File: config.mk
export PLATFORM = ihp-sg13g2
export DESIGN_NAME = apb_initiator
export DESIGN_NICKNAME = d
export VERILOG_FILES = /design/src/rtl/apb_pkg.sv /design/src/rtl/apb_timeout_ctr.sv /design/src/rtl/apb_initiator.sv
export SDC_FILE = /design/constraint.sdc
export NUM_CORES = 1
export LEC_CHECK = 0
export ABC_CLOCK_PERIOD_IN_PS = 2050
export BUFFER_PORTS_ARGS = -buffer_cell sg13g2_buf_2
export CELL_PAD_IN_SITES_DETAIL_PLACEMENT = 1
export CELL_PAD_IN_SITES_GLOBAL_PLACEMENT = 2
export CORE_MARGIN = 24
export CORE_UTILIZATION = 34
export CTS_BUF_LIST = sg13g2_buf_8
export CTS_CLUSTER_SIZE = 6
export DETAILED_ROUTE_END_ITERATION = 8
export MAX_ROUTING_LAYER = Metal4
export PLACE_DENSITY = 0.85
export SLEW_MARGIN = 20
export SYNTH_ARGS = -nofsm -noshare
export SYNTH_HDL_FRONTEND = slang
export SYNTH_SLANG_ARGS = --single-unit
File: constraint.sdc
create_clock -name clk -period 2.05 [get_ports clk]
set_clock_uncertainty 0.15 [all_clocks]
set_input_delay 0.5125 -clock clk [delete_from_list [all_inputs] [get_ports clk]]
set_output_delay 0.5125 -clock clk [all_outputs]
set_load 0.02 [all_outputs]
File: src/rtl/apb_pkg.sv
// Shared types for the APB initiator: FSM state and transfer direction.
package apb_pkg;

    typedef enum logic [1:0] {
        StIdle   = 2'd0,
        StSetup  = 2'd1,
        StAccess = 2'd2
    } apb_state_e;

    typedef enum logic {
        Read  = 1'b0,
        Write = 1'b1
    } e_rw;

endpackage

File: src/rtl/apb_timeout_ctr.sv
// Counts ACCESS wait cycles and flags the cycle in which the wait limit is reached.
module apb_timeout_ctr #(
    parameter int unsigned Limit = 16
) (
    input  logic clk_i,
    input  logic reset_i,
    input  logic clear_i,
    input  logic enable_i,
    output logic expired_o
);

    localparam int unsigned CntW = (Limit == 0) ? 1 : $clog2(Limit + 1);
    localparam logic [CntW-1:0] LimitC = CntW'(Limit);
    localparam logic [CntW:0]   LimitX = (CntW + 1)'(Limit);

    logic [CntW-1:0] cnt_q, cnt_d;
    logic [CntW:0]   cnt_next_ext;

    // Next count: clear wins, otherwise increment while enabled and saturate at the limit.
    always_comb begin
        cnt_d = cnt_q;
        if (clear_i) begin
            cnt_d = '0;
        end else if (enable_i && (cnt_q != LimitC)) begin
            cnt_d = cnt_q + CntW'(1);
        end
    end

    // Expired when the current wait cycle (count so far plus this one) reaches the limit.
    always_comb begin
        cnt_next_ext = {1'b0, cnt_q} + (CntW + 1)'(1);
        expired_o    = (Limit != 0) && enable_i && !clear_i && (cnt_next_ext >= LimitX);
    end

    // Counter register.
    always_ff @(posedge clk_i or posedge reset_i) begin
        if (reset_i) begin
            cnt_q <= '0;
        end else begin
            cnt_q <= cnt_d;
        end
    end

endmodule

File: src/rtl/apb_initiator.sv
// Single-outstanding APB initiator: command in, one APB transfer, one-cycle response pulse.
module apb_initiator
    import apb_pkg::*;
#(
    parameter int unsigned addrWidth     = 32,
    parameter int unsigned dataWidth     = 8,
    parameter int unsigned timeoutCycles = 16
) (
    input  logic                 clk,
    input  logic                 reset,
    input  logic                 cmd_valid,
    output logic                 cmd_ready,
    input  logic                 cmd_write,
    input  logic [addrWidth-1:0] cmd_addr,
    input  logic [dataWidth-1:0] cmd_wdata,
    output logic                 rsp_valid,
    output logic [dataWidth-1:0] rsp_rdata,
    output logic                 rsp_err,
    output logic [addrWidth-1:0] paddr,
    output logic                 psel,
    output logic                 penable,
    output logic                 pwrite,
    output logic [dataWidth-1:0] pwdata,
    input  logic [dataWidth-1:0] prdata,
    input  logic                 pready,
    input  logic                 pslverr
);

    apb_state_e           state_q, state_d;
    logic [addrWidth-1:0] paddr_q, paddr_d;
    e_rw                  rw_q, rw_d;
    logic [dataWidth-1:0] pwdata_q, pwdata_d;
    logic                 rsp_valid_q, rsp_valid_d;
    logic [dataWidth-1:0] rsp_rdata_q, rsp_rdata_d;
    logic                 rsp_err_q, rsp_err_d;
    logic                 to_clear, to_enable, to_expired;

    // Wait cycles only count while in ACCESS with the slave stalling.
    assign to_clear  = (state_q != StAccess);
    assign to_enable = (state_q == StAccess) && !pready;

    apb_timeout_ctr #(
        .Limit(timeoutCycles)
    ) u_timeout_ctr (
        .clk_i    (clk),
        .reset_i  (reset),
        .clear_i  (to_clear),
        .enable_i (to_enable),
        .expired_o(to_expired)
    );

    // Next-state and APB control decode; pready is checked before the timeout.
    always_comb begin
        state_d     = state_q;
        paddr_d     = paddr_q;
        rw_d        = rw_q;
        pwdata_d    = pwdata_q;
        rsp_valid_d = 1'b0;
        rsp_rdata_d = rsp_rdata_q;
        rsp_err_d   = rsp_err_q;
        cmd_ready   = 1'b0;
        psel        = 1'b0;
        penable     = 1'b0;
        unique case (state_q)
            StIdle: begin
                cmd_ready = 1'b1;
                if (cmd_valid) begin
                    paddr_d  = cmd_addr;
                    rw_d     = e_rw'(cmd_write);
                    pwdata_d = cmd_wdata;
                    state_d  = StSetup;
                end
            end
            StSetup: begin
                psel    = 1'b1;
                state_d = StAccess;
            end
            StAccess: begin
                psel    = 1'b1;
                penable = 1'b1;
                if (pready) begin
                    rsp_valid_d = 1'b1;
                    rsp_rdata_d = (rw_q == Read) ? prdata : '0;
                    rsp_err_d   = pslverr;
                    state_d     = StIdle;
                end else if (to_expired) begin
                    rsp_valid_d = 1'b1;
                    rsp_rdata_d = '0;
                    rsp_err_d   = 1'b1;
                    state_d     = StIdle;
                end
            end
            default: begin
                state_d = StIdle;
            end
        endcase
    end

    // State, APB address/data and response registers.
    always_ff @(posedge clk or posedge reset) begin
        if (reset) begin
            state_q     <= StIdle;
            paddr_q     <= '0;
            rw_q        <= Read;
            pwdata_q    <= '0;
            rsp_valid_q <= 1'b0;
            rsp_rdata_q <= '0;
            rsp_err_q   <= 1'b0;
        end else begin
            state_q     <= state_d;
            paddr_q     <= paddr_d;
            rw_q        <= rw_d;
            pwdata_q    <= pwdata_d;
            rsp_valid_q <= rsp_valid_d;
            rsp_rdata_q <= rsp_rdata_d;
            rsp_err_q   <= rsp_err_d;
        end
    end

    assign paddr     = paddr_q;
    assign pwrite    = (rw_q == Write);
    assign pwdata    = pwdata_q;
    assign rsp_valid = rsp_valid_q;
    assign rsp_rdata = rsp_rdata_q;
    assign rsp_err   = rsp_err_q;

endmodule

# After elaboration in Yosys (flattened, before gate mapping)
# Cells that the tools add are included.
dict set report totals {
  in_bits 54
  out_inout_bits 54
  register_bits 58
}
dict set report op_classes {
  n_reduce_logical 13
  eq_ne 6
  muxes 17
  magnitude_cmp 1
  n_addsub 2
}
# op n
set op_table {}
lappend op_table {{8-bit 2-to-1 mux} 3}
lappend op_table {{5-bit 2-to-1 mux} 2}
lappend op_table {{1-bit 2-to-1 mux} 8}
lappend op_table {{5-bit by 1-bit adder with 6-bit output, second input constant} 1}
lappend op_table {{6-bit by 5-bit greater-or-equal comparator with 1-bit output, second input constant} 1}
lappend op_table {{2-bit 2-to-1 mux} 3}
lappend op_table {{2-bit one-hot mux with 3 select lines} 1}
lappend op_table {{2-bit AND reduction} 3}
lappend op_table {{5-bit by 1-bit adder with 5-bit output, second input constant} 1}
lappend op_table {{5-bit != test, second input constant} 1}
lappend op_table {{1-bit logical AND} 4}
lappend op_table {{2-bit != test, second input constant} 2}
lappend op_table {{2-bit nonzero test} 2}
lappend op_table {{3-bit != test, second input constant} 1}
lappend op_table {{2-bit by 1-bit equality test with 1-bit output, second input constant} 1}
lappend op_table {{2-bit equality test, second input constant} 1}
lappend op_table {{1-bit zero test} 2}
lappend op_table {{2-bit zero test} 1}
lappend op_table {{2-bit OR reduction} 1}

# Depth between registers and ports, before layout
# Gate-level depths: netlist of the first run.
dict set report depth {
  ltp_word 7
  ltp_mapped 5
}

# Cells and area by module
# Synthesis of the first run repeated with hierarchy kept, for this count alone.
dict set report unflattened {
  cells_unflattened 160
  area_unflattened_um2 4301.9
}
# mod instances area_each_um2 cells_per_inst
set modules_own_cells {}
lappend modules_own_cells {apb_initiator 1 3824.8 131}
lappend modules_own_cells {apb_timeout_ctr 1 477.2 29}

# Worst setup path after synthesis of the first run
# Ideal clock, no wire load.
dict set report synth_path {
  path_type {input port to flip-flop}
  startpoint {input pready}
  endpoint {register rsp_rdata_q[0] (netlist: rsp_rdata[0])}
  path_buffers 1
  cell_stages 4
  setup_time_ns 0.117
  arrival_ns 0.919
  setup_slack_ns 0.864
  cell_sequence {or2_1 o21ai_1 buf_2 a21o_1}
}
dict set report synth_between {
  elab_chain_cells 6
}
# item line_no
set synth_rtl {}
lappend synth_rtl {{from (decl)} apb_initiator.sv:25} ;# input logic pready,
lappend synth_rtl {{1-bit zero test} apb_initiator.sv:40} ;# assign to_enable = (state_q == StAccess) && !pready;
lappend synth_rtl {{1-bit logical AND} apb_initiator.sv:40}
lappend synth_rtl {{1-bit logical AND (2 in series)} apb_timeout_ctr.sv:32} ;# expired_o = (Limit != 0) && enable_i && !clear_i && (cnt_next_ext >= LimitX);
lappend synth_rtl {{2-bit nonzero test (no line)} -}
lappend synth_rtl {{2-bit AND reduction (no line)} -}
lappend synth_rtl {{to (signal assigned)} apb_initiator.sv:115} ;# rsp_rdata_q <= rsp_rdata_d;
lappend synth_rtl {{to (decl)} apb_initiator.sv:34} ;# logic [dataWidth-1:0] rsp_rdata_q, rsp_rdata_d;
# Several ways; a longest one is shown, not always the timed one.
# A chain may end at the register's enable or synchronous reset.

# Worst setup path in the final report of the first run
dict set report layout_path {
  startpoint {register state_q[0]}
  endpoint {output penable}
}
dict set report layout_between {
  elab_chain_cells 2
}
# item line_no
set layout_rtl {}
lappend layout_rtl {{from (decl)} apb_initiator.sv:29} ;# apb_state_e state_q, state_d;
lappend layout_rtl {{from (signal assigned)} apb_initiator.sv:102} ;# state_q <= StIdle;
lappend layout_rtl {{from (signal assigned)} apb_initiator.sv:110} ;# state_q <= state_d;
lappend layout_rtl {{2-bit equality test} apb_initiator.sv:64} ;# unique case (state_q)
lappend layout_rtl {{1-bit 2-to-1 mux} apb_initiator.sv:64}
lappend layout_rtl {{to (decl)} apb_initiator.sv:21} ;# output logic penable,
# Every way passes these cells.

==> results.txt, run 1 <==
Outcome: finished with violations
Failing checks: max-fanout violations
ANT cells: 0
Resized cells post-CTS: 0
Leak: 428 nW
PortBufs: 107
Drt first pass iters: 4
Startpoint types: flip-flop
Worst Hold Class: reg2reg
Vias in the first global route: 2000
Max FO, Critical Path: 8
Chip width: 160 um
I/O pins: 108
Routed Antenna Nets: 0
Total core area: 0.0123 mm^2
Pwr Density: 807 mW/mm^2
Final Cycle Share: 70.3%
CP Capture Type: output pin
Gpl congestion: 0.710
Post-CTS setup buffer count: 0
Vias: 1650
Total GRT Usage: 7.48%
Arrival @ worst endpoint: 0.78 ns
Max-fanout violation count: 1
Crit path largest cell delay: 0.20 ns
Final hold vios: 0
WP buf/inv: 2
Gr ovfl total: 0
Post-Syn Area: 0.00430 mm^2
First-pass GRT wire length: 14800 um
Synth top area cells: dfrbpq_1 66%, mux2_1 17%, a21o_1 2.4%
Commonest cells after routing, fill and taps aside: 109 x buf_2, 58 x dfrbpq_1, 40 x mux2_1
Synth area leader: dfrbpq_1
Syn nets: 224
Tightest Pin Transition: 0.230 ns
CP Class: reg2out
Slew headroom: 90.8%
Largest net degree at the start of global routing: 17
Row cnt: 29
Post-synthesis cell count: 170
CTS clk-pin slew, worst paths: 0.03 ns
Post-synth top area share: 66.1%
Peak supply drop: 0.00583 V
Max-Cap Viols: 0
Worst Path Required: 1.39 ns
Sequential share of the synthesized area: 66.1%
Clk sinks: 58
Tot Pwr: 0.00462 W
Max clock buf depth: 2
Mean Syn Cell Area: 25.3 um^2
Fraction of layout cells with a size suffix above 1: 42.3%
H-tree levels: 4
Drc violations: 0
Starting Density: 34.9%
Commonest non-fill, non-tap cell in the layout: buf_2
Detailed Route WL: 9860 um
Fin Setup TNS: 0 ns
Clock root buffer: buf_8
CP top delay family: flip-flops
Post-detailed-route wirelength per cell: 31.6 um
Cts hold-fix bufs: 0
Total CTS buffers: 17
Fmax: 0.693 GHz
Final min period: 1.44 ns
FF+latch count, synth: 58
TAP cells: 0
Slowest CP cell: dfrbpq_1
Slew Limit Fails: 0
Critical-path cell list: nand2b_2, inv_2, buf_2
Vias/cell: 5.29
Total number of yosys warnings: 1
Die area: 0.0257 mm^2
DP HPWL: 8100 um
RSZ-0062 raised after global routing: no
Final Net Count: 362
CTS tree: done
Area growth syn-to-layout: 33.2%
Endpoints failing setup: 0
Chip Height: 160 um
Worst skew pair latency: 0.22 ns
Initial antenna violation count: 0
Post-synth cell types: 26
Initial DRC count: 48
-- power by group --
group	switching, W	internal, W	total (W)
combinational	0.000657	0.000633	0.00129
sequential	0.000174	0.00222	0.00239
clock	0.000330	0.000610	0.000940
-- stage by stage --
stage	worst slack, ns	util, %	area, um^2	hold WS (ns)	std cells
2_1_floorplan	0.163	-	4300	0.145	170
3_3_place_gp	0.530	43.0	5290	0.133	289
3_5_place_dp	0.476	43.0	5290	0.132	289
4_1_cts	0.571	46.5	5720	0.142	312
5_1_grt	0.528	46.5	5720	0.167	312
6_report	0.608	46.5	5720	0.137	312
-- area by class of cell --
cell class	instances	area [um^2]
clock inverter	6	32.7
timing repair buffer	126	1110
inverter	14	78.0
multi-input combinational	91	1260
sequential	58	2840
clock buffer	17	401
fill	791	6590
-- final timing paths --
kind | start | end | slack, ns | depth (start not counted)
worst max-delay path | state_q[0] | penable | 0.61 | 3
worst min-delay path | rsp_err | rsp_err | 0.14 | 2
worst max register to register | state_q[1] | paddr[11] | 0.76 | 5
worst min register to register | rsp_err | rsp_err | 0.14 | 2
max in group asynchronous | reset | paddr[13] | 0.82 | 4
min in group asynchronous | reset | pwdata[7] | 0.41 | 2
-- metal layers --
| metal | vias to the layer above | routed length (um) | global-route usage (%) |
|---|---|---|---|
| Metal1 | 905 | - | - |
| Metal2 | 743 | 5220 | 12.9 |
| Metal3 | 2 | 4610 | 9.08 |
| Metal4 | 0 | 36 | 0 |
| Metal5 | - | 0 | - |
-- worst min-delay path, stage by stage (launching register included) --
cell	delay, ns
dfrbpq_1	0.17
inv_1	0.03
a21oi_1	0.05
-- flip-flops by register name (all words and copies together) (netlist names) --
| name | cells |
|---|---|
| u_timeout_ctr.cnt_q | 5 |
| pwrite | 1 |
| state_q | 2 |
| rsp_rdata | 8 |
| paddr | 32 |
| pwdata | 8 |
| rsp_valid | 1 |
| rsp_err | 1 |
-- cell usage after synthesis --
cell	count
a21o_1	8
a21oi_1	3
and2_1	1
and4_1	1
buf_1	2
buf_2	1
buf_8	4
dfrbpq_1	58
inv_1	13
inv_2	1
mux2_1	40
mux2_2	2
nand2_1	3
nand2_2	1
nand2b_1	3
nand2b_2	1
nand3b_1	2
nand4_1	1
nor2_1	5
nor2_2	1
nor2b_1	1
nor3_1	9
o21ai_1	4
or2_1	3
xnor2_1	1
xor2_1	1
-- kinds of logic (layout without fill, tap and decap cells) --
family	after synthesis	count (layout)	synth area share, %
flops	58	58	66.1
simple gates	32	32	6.97
compound gates	15	15	3.84
buf+inv	21	163	4.56
xor+xnor	2	2	0.676
mux	42	42	17.8
No activity file was read; power rests on OpenSTA's default activity.
==> run 2, diff against run 1 <==
--- a/config.mk
+++ b/config.mk
@@ -5,7 +5,7 @@
 export SDC_FILE = /design/constraint.sdc
 export NUM_CORES = 1
 export LEC_CHECK = 0
-export ABC_CLOCK_PERIOD_IN_PS = 2050
+export ABC_CLOCK_PERIOD_IN_PS = 1400
 export BUFFER_PORTS_ARGS = -buffer_cell sg13g2_buf_2
 export CELL_PAD_IN_SITES_DETAIL_PLACEMENT = 1
 export CELL_PAD_IN_SITES_GLOBAL_PLACEMENT = 2
==> constraint.sdc (replaced) <==
create_clock -name clk -period 1.4 [get_ports clk]
set_clock_uncertainty 0.15 [all_clocks]
set_input_delay 0.35 -clock clk [delete_from_list [all_inputs] [get_ports clk]]
set_output_delay 0.35 -clock clk [all_outputs]
set_load 0.02 [all_outputs]
==> results.txt, run 2 (same netlist as run 1, synthesis figures left out) <==
Total CTS buffers: 17 (unchanged)
Leak: 425 nW (-0.72%)
Commonest cells after routing, fill and taps aside: 111 x buf_2, 58 x dfrbpq_1, 40 x mux2_1
Max-fanout violation count: 1 (unchanged)
Outcome: finished with violations
Tightest Pin Transition: 0.239 ns (+0.00909 ns)
Total GRT Usage: 7.71% (+0.23 points)
Area after DPL: 0.00537 mm^2 (+1.4%)
Initial DRC count: 68 (+42%)
Die area: 0.0257 mm^2 (unchanged)
Clk sinks: 58 (unchanged)
DP HPWL: 8270 um (+2.1%)
H-tree levels: 4 (unchanged)
Endpoints failing setup: 0 (unchanged)
Critical R2R Launch: state_q[1]
Pwr Density: 1180 mW/mm^2 (+46%)
Post-CTS setup buffer count: 0 (unchanged)
Starting Density: 34.9% (unchanged)
Commonest non-fill, non-tap cell in the layout: buf_2
Chip width: 160 um (unchanged)
Fraction of layout cells with a size suffix above 1: 44.1% (+1.8 points)
Grt peak-use layer: Metal2
Clock root buffer: buf_8
Reg2reg setup slack: 0.28 ns (-0.48 ns)
Initial antenna violation count: 0 (unchanged)
Arrival @ worst endpoint: 0.79 ns (about the same)
CP Class: reg2out
Resized cells post-CTS: 0 (unchanged)
Cts hold-fix bufs: 0 (unchanged)
Area growth syn-to-layout: 35.0%
Routed Antenna Nets: 0 (unchanged)
Final hold vios: 0 (unchanged)
Max FO, Critical Path: 8 (unchanged)
CTS clk-pin slew, worst paths: 0.03 ns (about the same)
PortBufs: 107 (unchanged)
Post-detailed-route wirelength per cell: 32.2 um (+2.0%)
Total core area: 0.0123 mm^2 (unchanged)
Fin Setup TNS: 0 ns (unchanged)
Worst r2r path cells: 4 (-1)
Largest net degree at the start of global routing: 17 (unchanged)
Slew Limit Fails: 0 (unchanged)
Final Net Count: 365 (+0.83%)
First-pass GRT wire length: 15200 um (+2.6%)
Vias/cell: 5.28 (-0.17%)
Startpoint types: flip-flop
Metal3 usage: 9.35% (+0.27 points)
R2r endpoint: paddr[13]
Worst Path Required: 0.90 ns (-0.49 ns)
Worst skew pair latency: 0.22 ns (about the same)
Drc violations: 0 (unchanged)
Worst Hold Class: reg2reg
CP Capture Type: output pin
Vias in the first global route: 2012 (+0.60%)
Number of fill cells in the layout: 796 (+0.63%)
Failing checks: max-fanout violations
Final Cycle Share: 91.8%
Gpl congestion: 0.696 (-2.0%)
CTS tree: done
Final min period: 1.29 ns
Hold WS: 0.132 ns (-0.00503 ns)
Chip Height: 160 um (unchanged)
Timing endpoint of the critical path: psel
Max-Cap Viols: 0 (unchanged)
Max reg flops: 32 (unchanged)
Max clock buf depth: 2 (unchanged)
Vias: 1663 (+0.79%)
Slew headroom: 90.5% (-0.36 points)
Tot Pwr: 0.00682 W (+48%)
Peak supply drop: 0.00981 V (+68%)
Row cnt: 29 (unchanged)
TAP cells: 0 (unchanged)
ANT cells: 0 (unchanged)
Metal4 Track Usage GR: 0% (unchanged)
Crit. Startpoint: state_q[0]
Gr ovfl total: 0 (unchanged)
Fmax: 0.778 GHz
GRT Metal2 Usage: 13.3% (+0.42 points)
I/O pins: 108 (unchanged)
Drt first pass iters: 4 (unchanged)
RSZ-0062 raised after global routing: no
Fin area: 0.00580 mm^2 (+1.3%)
Detailed Route WL: 10200 um (+3.0%)
-- run 2: cell count changes in the layout (fill, tap and decap cells not counted), sizes merged --
| cell | previous run | this run |
|---|---|---|
| buf | 143 | 146 |
-- run 2: routing by layer --
layer	up-vias	wire length [um]
Metal5	-	0
Metal4	0	4
Metal3	2	4750
Metal2	749	5410
Metal1	912	-
-- run 2: worst min-delay path by stage --
stage	start	end	slack (ns)	cells past startpoint
2_1_floorplan	u_timeout_ctr.cnt_q[3]	u_timeout_ctr.cnt_q[3]	0.14	2
3_3_place_gp	rsp_err	rsp_err	0.13	2
3_5_place_dp	rsp_err	rsp_err	0.13	2
4_1_cts	rsp_err	rsp_err	0.14	2
5_1_grt	cmd_addr[22]	paddr[22]	0.15	2
6_report	rsp_err	rsp_err	0.13	2
-- run 2: critical path: stages, from the launching register on --
cell and delay [ns]:
dfrbpq_1 0.20, nand2b_2 0.20, nand2_1 0.06, buf_2 0.10
-- run 2: cell type report --
type                    count  area, um^2  area share [%]
multi-input cells          91        1260            21.7
repair buffers            129        1180            20.4
clock inverters             6        32.7           0.563
flip-flops and latches     58        2840            49.0
inverters                  14        79.8            1.38
clock buffers              17         401            6.91
-- run 2: through the flow --
stage	setup slack, ns	cells	utilization, %
2_1_floorplan	0.192	170	-
3_3_place_gp	0.101	292	43.6
3_5_place_dp	0.0574	292	43.6
4_1_cts	0.0911	315	47.1
5_1_grt	0.0321	315	47.1
6_report	0.115	315	47.1
-- run 2: report_power, final --
group / total [W] / internal [W] / switching [W]
clock network: 0.00137 / 0.000893 / 0.000475
registers: 0.00350 / 0.00325 / 0.000253
logic: 0.00195 / 0.000957 / 0.000996
total: 0.00682 / 0.00510 / 0.00172
==> run 3, diff against run 2 <==
--- a/config.mk
+++ b/config.mk
@@ -9,12 +9,10 @@
 export BUFFER_PORTS_ARGS = -buffer_cell sg13g2_buf_2
 export CELL_PAD_IN_SITES_DETAIL_PLACEMENT = 1
 export CELL_PAD_IN_SITES_GLOBAL_PLACEMENT = 2
-export CORE_MARGIN = 24
 export CORE_UTILIZATION = 34
 export CTS_BUF_LIST = sg13g2_buf_8
 export CTS_CLUSTER_SIZE = 6
 export DETAILED_ROUTE_END_ITERATION = 8
-export MAX_ROUTING_LAYER = Metal4
 export PLACE_DENSITY = 0.85
 export SLEW_MARGIN = 20
 export SYNTH_ARGS = -nofsm -noshare
==> results.txt, run 3 (same netlist as run 1, synthesis figures left out) <==
Chip Height: 147 um (-8.1%)
Final hold vios: 0 (unchanged)
Switching part of the total power: 25.0% (-0.32 points)
CP Class: reg2out
CP Capture Type: output pin
Final Net Count: 369 (+1.1%)
Commonest cells after routing, fill and taps aside: 112 x buf_2, 58 x dfrbpq_1, 40 x mux2_1
Setup slack after layout: 0.122 ns (+0.00681 ns)
Vias: 1659 (-0.24%)
Max-fanout violation count: 1 (unchanged)
Power share of the clock group: 20.3% (+0.2 points)
Fmax: 0.782 GHz (+0.53%)
Commonest non-fill, non-tap cell in the layout: buf_2
Final Cycle Share: 91.3% (-0.49 points)
Worst Path Required: 0.90 ns (about the same)
Vias/cell: 5.20 (-1.5%)
Slew headroom: 91.4% (+0.95 points)
Tightest Pin Transition: 0.216 ns (-0.0238 ns)
Slew Limit Fails: 0 (unchanged)
Arrival @ worst endpoint: 0.78 ns (about the same)
Total core area: 0.0123 mm^2 (-0.43%)
Largest net degree at the start of global routing: 17 (unchanged)
Crit path largest cell delay: 0.20 ns (about the same)
ANT cells: 0 (unchanged)
Max FO, Critical Path: 8 (unchanged)
Drc violations: 0 (unchanged)
WP buf/inv: 2 (+1)
Outcome: finished with violations
Pint: 0.00511 W (+0.17%)
Fin Setup TNS: 0 ns (unchanged)
I/O pins: 108 (unchanged)
Clock root buffer: buf_8
Leak: 419 nW (-1.3%)
Net Sw Power: 0.00170 W (-1.5%)
DP HPWL: 7500 um (-9.4%)
First-pass GRT wire length: 14100 um (-7.1%)
Gpl congestion: 0.554 (-20%)
Failing checks: max-fanout violations
Chip width: 147 um (-8.1%)
Total GRT Usage: 6.16% (-1.6 points)
Total CTS buffers: 17 (unchanged)
Pwr Density: 1170 mW/mm^2 (-0.90%)
Cts hold-fix bufs: 0 (unchanged)
Final min period: 1.28 ns (-0.00681 ns)
Slowest CP cell: dfrbpq_1
Max-Cap Viols: 0 (unchanged)
Endpoints failing setup: 0 (unchanged)
CTS tree: done
Vias in the first global route: 1988 (-1.2%)
Starting Density: 35.0% (+0.15 points)
Row cnt: 29 (unchanged)
Post-CTS setup buffer count: 0 (unchanged)
CP top delay family: flip-flops
Seq pwr share: 51.3% (about the same)
Fraction of layout cells with a size suffix above 1: 44.2% (+0.074 points)
Startpoint types: flip-flop
Clk sinks: 58 (unchanged)
Resized cells post-CTS: 0 (unchanged)
Initial DRC count: 52 (-24%)
Critical-path cell list: nand2b_2, inv_2, buf_2
Worst skew pair latency: 0.22 ns (about the same)
Post-detailed-route wirelength per cell: 29.2 um (-9.5%)
Max reg flops: 32 (unchanged)
Hold Path Depth: 2 (unchanged)
Max clock buf depth: 2 (unchanged)
Peak supply drop: 0.0164 V (+67%)
Area growth syn-to-layout: 35.9%
TAP cells: 0 (unchanged)
Detailed Route WL: 9310 um (-8.4%)
Post-Place Worst Slack: 0.0694 ns (+0.0120 ns)
Initial antenna violation count: 0 (unchanged)
Drt first pass iters: 3 (-1)
Routed Antenna Nets: 0 (unchanged)
Gr ovfl total: 0 (unchanged)
H-tree levels: 4 (unchanged)
Comb power frac: 28.4% (-0.2 points)
Reg2reg setup slack: 0.30 ns (+0.02 ns)
Crit. path cell count: 3 (unchanged)
RSZ-0062 raised after global routing: no
Die area: 0.0217 mm^2 (-16%)
PortBufs: 107 (unchanged)
Worst r2r path cells: 5 (+1)
Worst Hold Class: reg2reg
CTS clk-pin slew, worst paths: 0.03 ns (about the same)
run 3: cell count changes in the layout (fill, tap and decap cells not counted):
| cell | previous run | this run |
|---|---|---|
| buf_1 | 14 | 16 |
| buf_2 | 111 | 112 |
| buf_4 | 2 | 3 |
run 3: path summary, 6_finish.rpt:
kind | start | to
setup / recovery | state_q[0] | penable
max in group asynchronous | reset | paddr[0]
hold reg to reg | rsp_err | rsp_err
hold / removal | rsp_err | rsp_err
setup reg to reg | state_q[0] | rsp_rdata[3]
min in group asynchronous | reset | pwdata[6]
run 3: power by group through the flow:
stage / Clock (W) / Combinational [W] / Sequential [W]
2_1_floorplan: 0 / 0.000798 / 0.00387
3_3_place_gp: 0 / 0.00195 / 0.00350
3_5_place_dp: 0 / 0.00197 / 0.00352
4_1_cts: 0.00141 / 0.00198 / 0.00351
5_1_grt: 0.00149 / 0.00209 / 0.00356
6_report: 0.00138 / 0.00193 / 0.00349
run 3: worst reg2reg max path, stage by stage, from the launching register on:
cell	delay, ns
dfrbpq_1	0.20
nand2b_2	0.19
inv_2	0.06
o21ai_1	0.09
buf_1	0.16
a21o_1	0.14
run 3: layer usage:
metal / GRT usage, % / up-vias / wire (um)
Metal1: - / 924 / -
Metal2: 15.5 / 735 / 5120
Metal3: 9.82 / 0 / 4190
Metal4: 0 / 0 / 0
Metal5: 0 / - / 0
run 3: final cells by class:
cell class              count  area (um^2)
clock buffers              17          401
clock inverters             6         32.7
fillers                   791         6420
inverters                  14         79.8
multi-input cells          91         1260
flip-flops and latches     58         2840
repair buffers            133         1220
run 3: metrics by stage:
step	cells	util [%]	cell area [um^2]	total power [W]	hold WS (ns)
6_report	319	47.6	5840	0.00681	0.135
5_1_grt	319	47.6	5840	0.00715	0.141
4_1_cts	319	47.6	5840	0.00691	0.140
3_5_place_dp	296	44.1	5400	0.00549	0.132
3_3_place_gp	296	44.1	5400	0.00545	0.135
2_1_floorplan	170	-	4300	0.00467	0.145
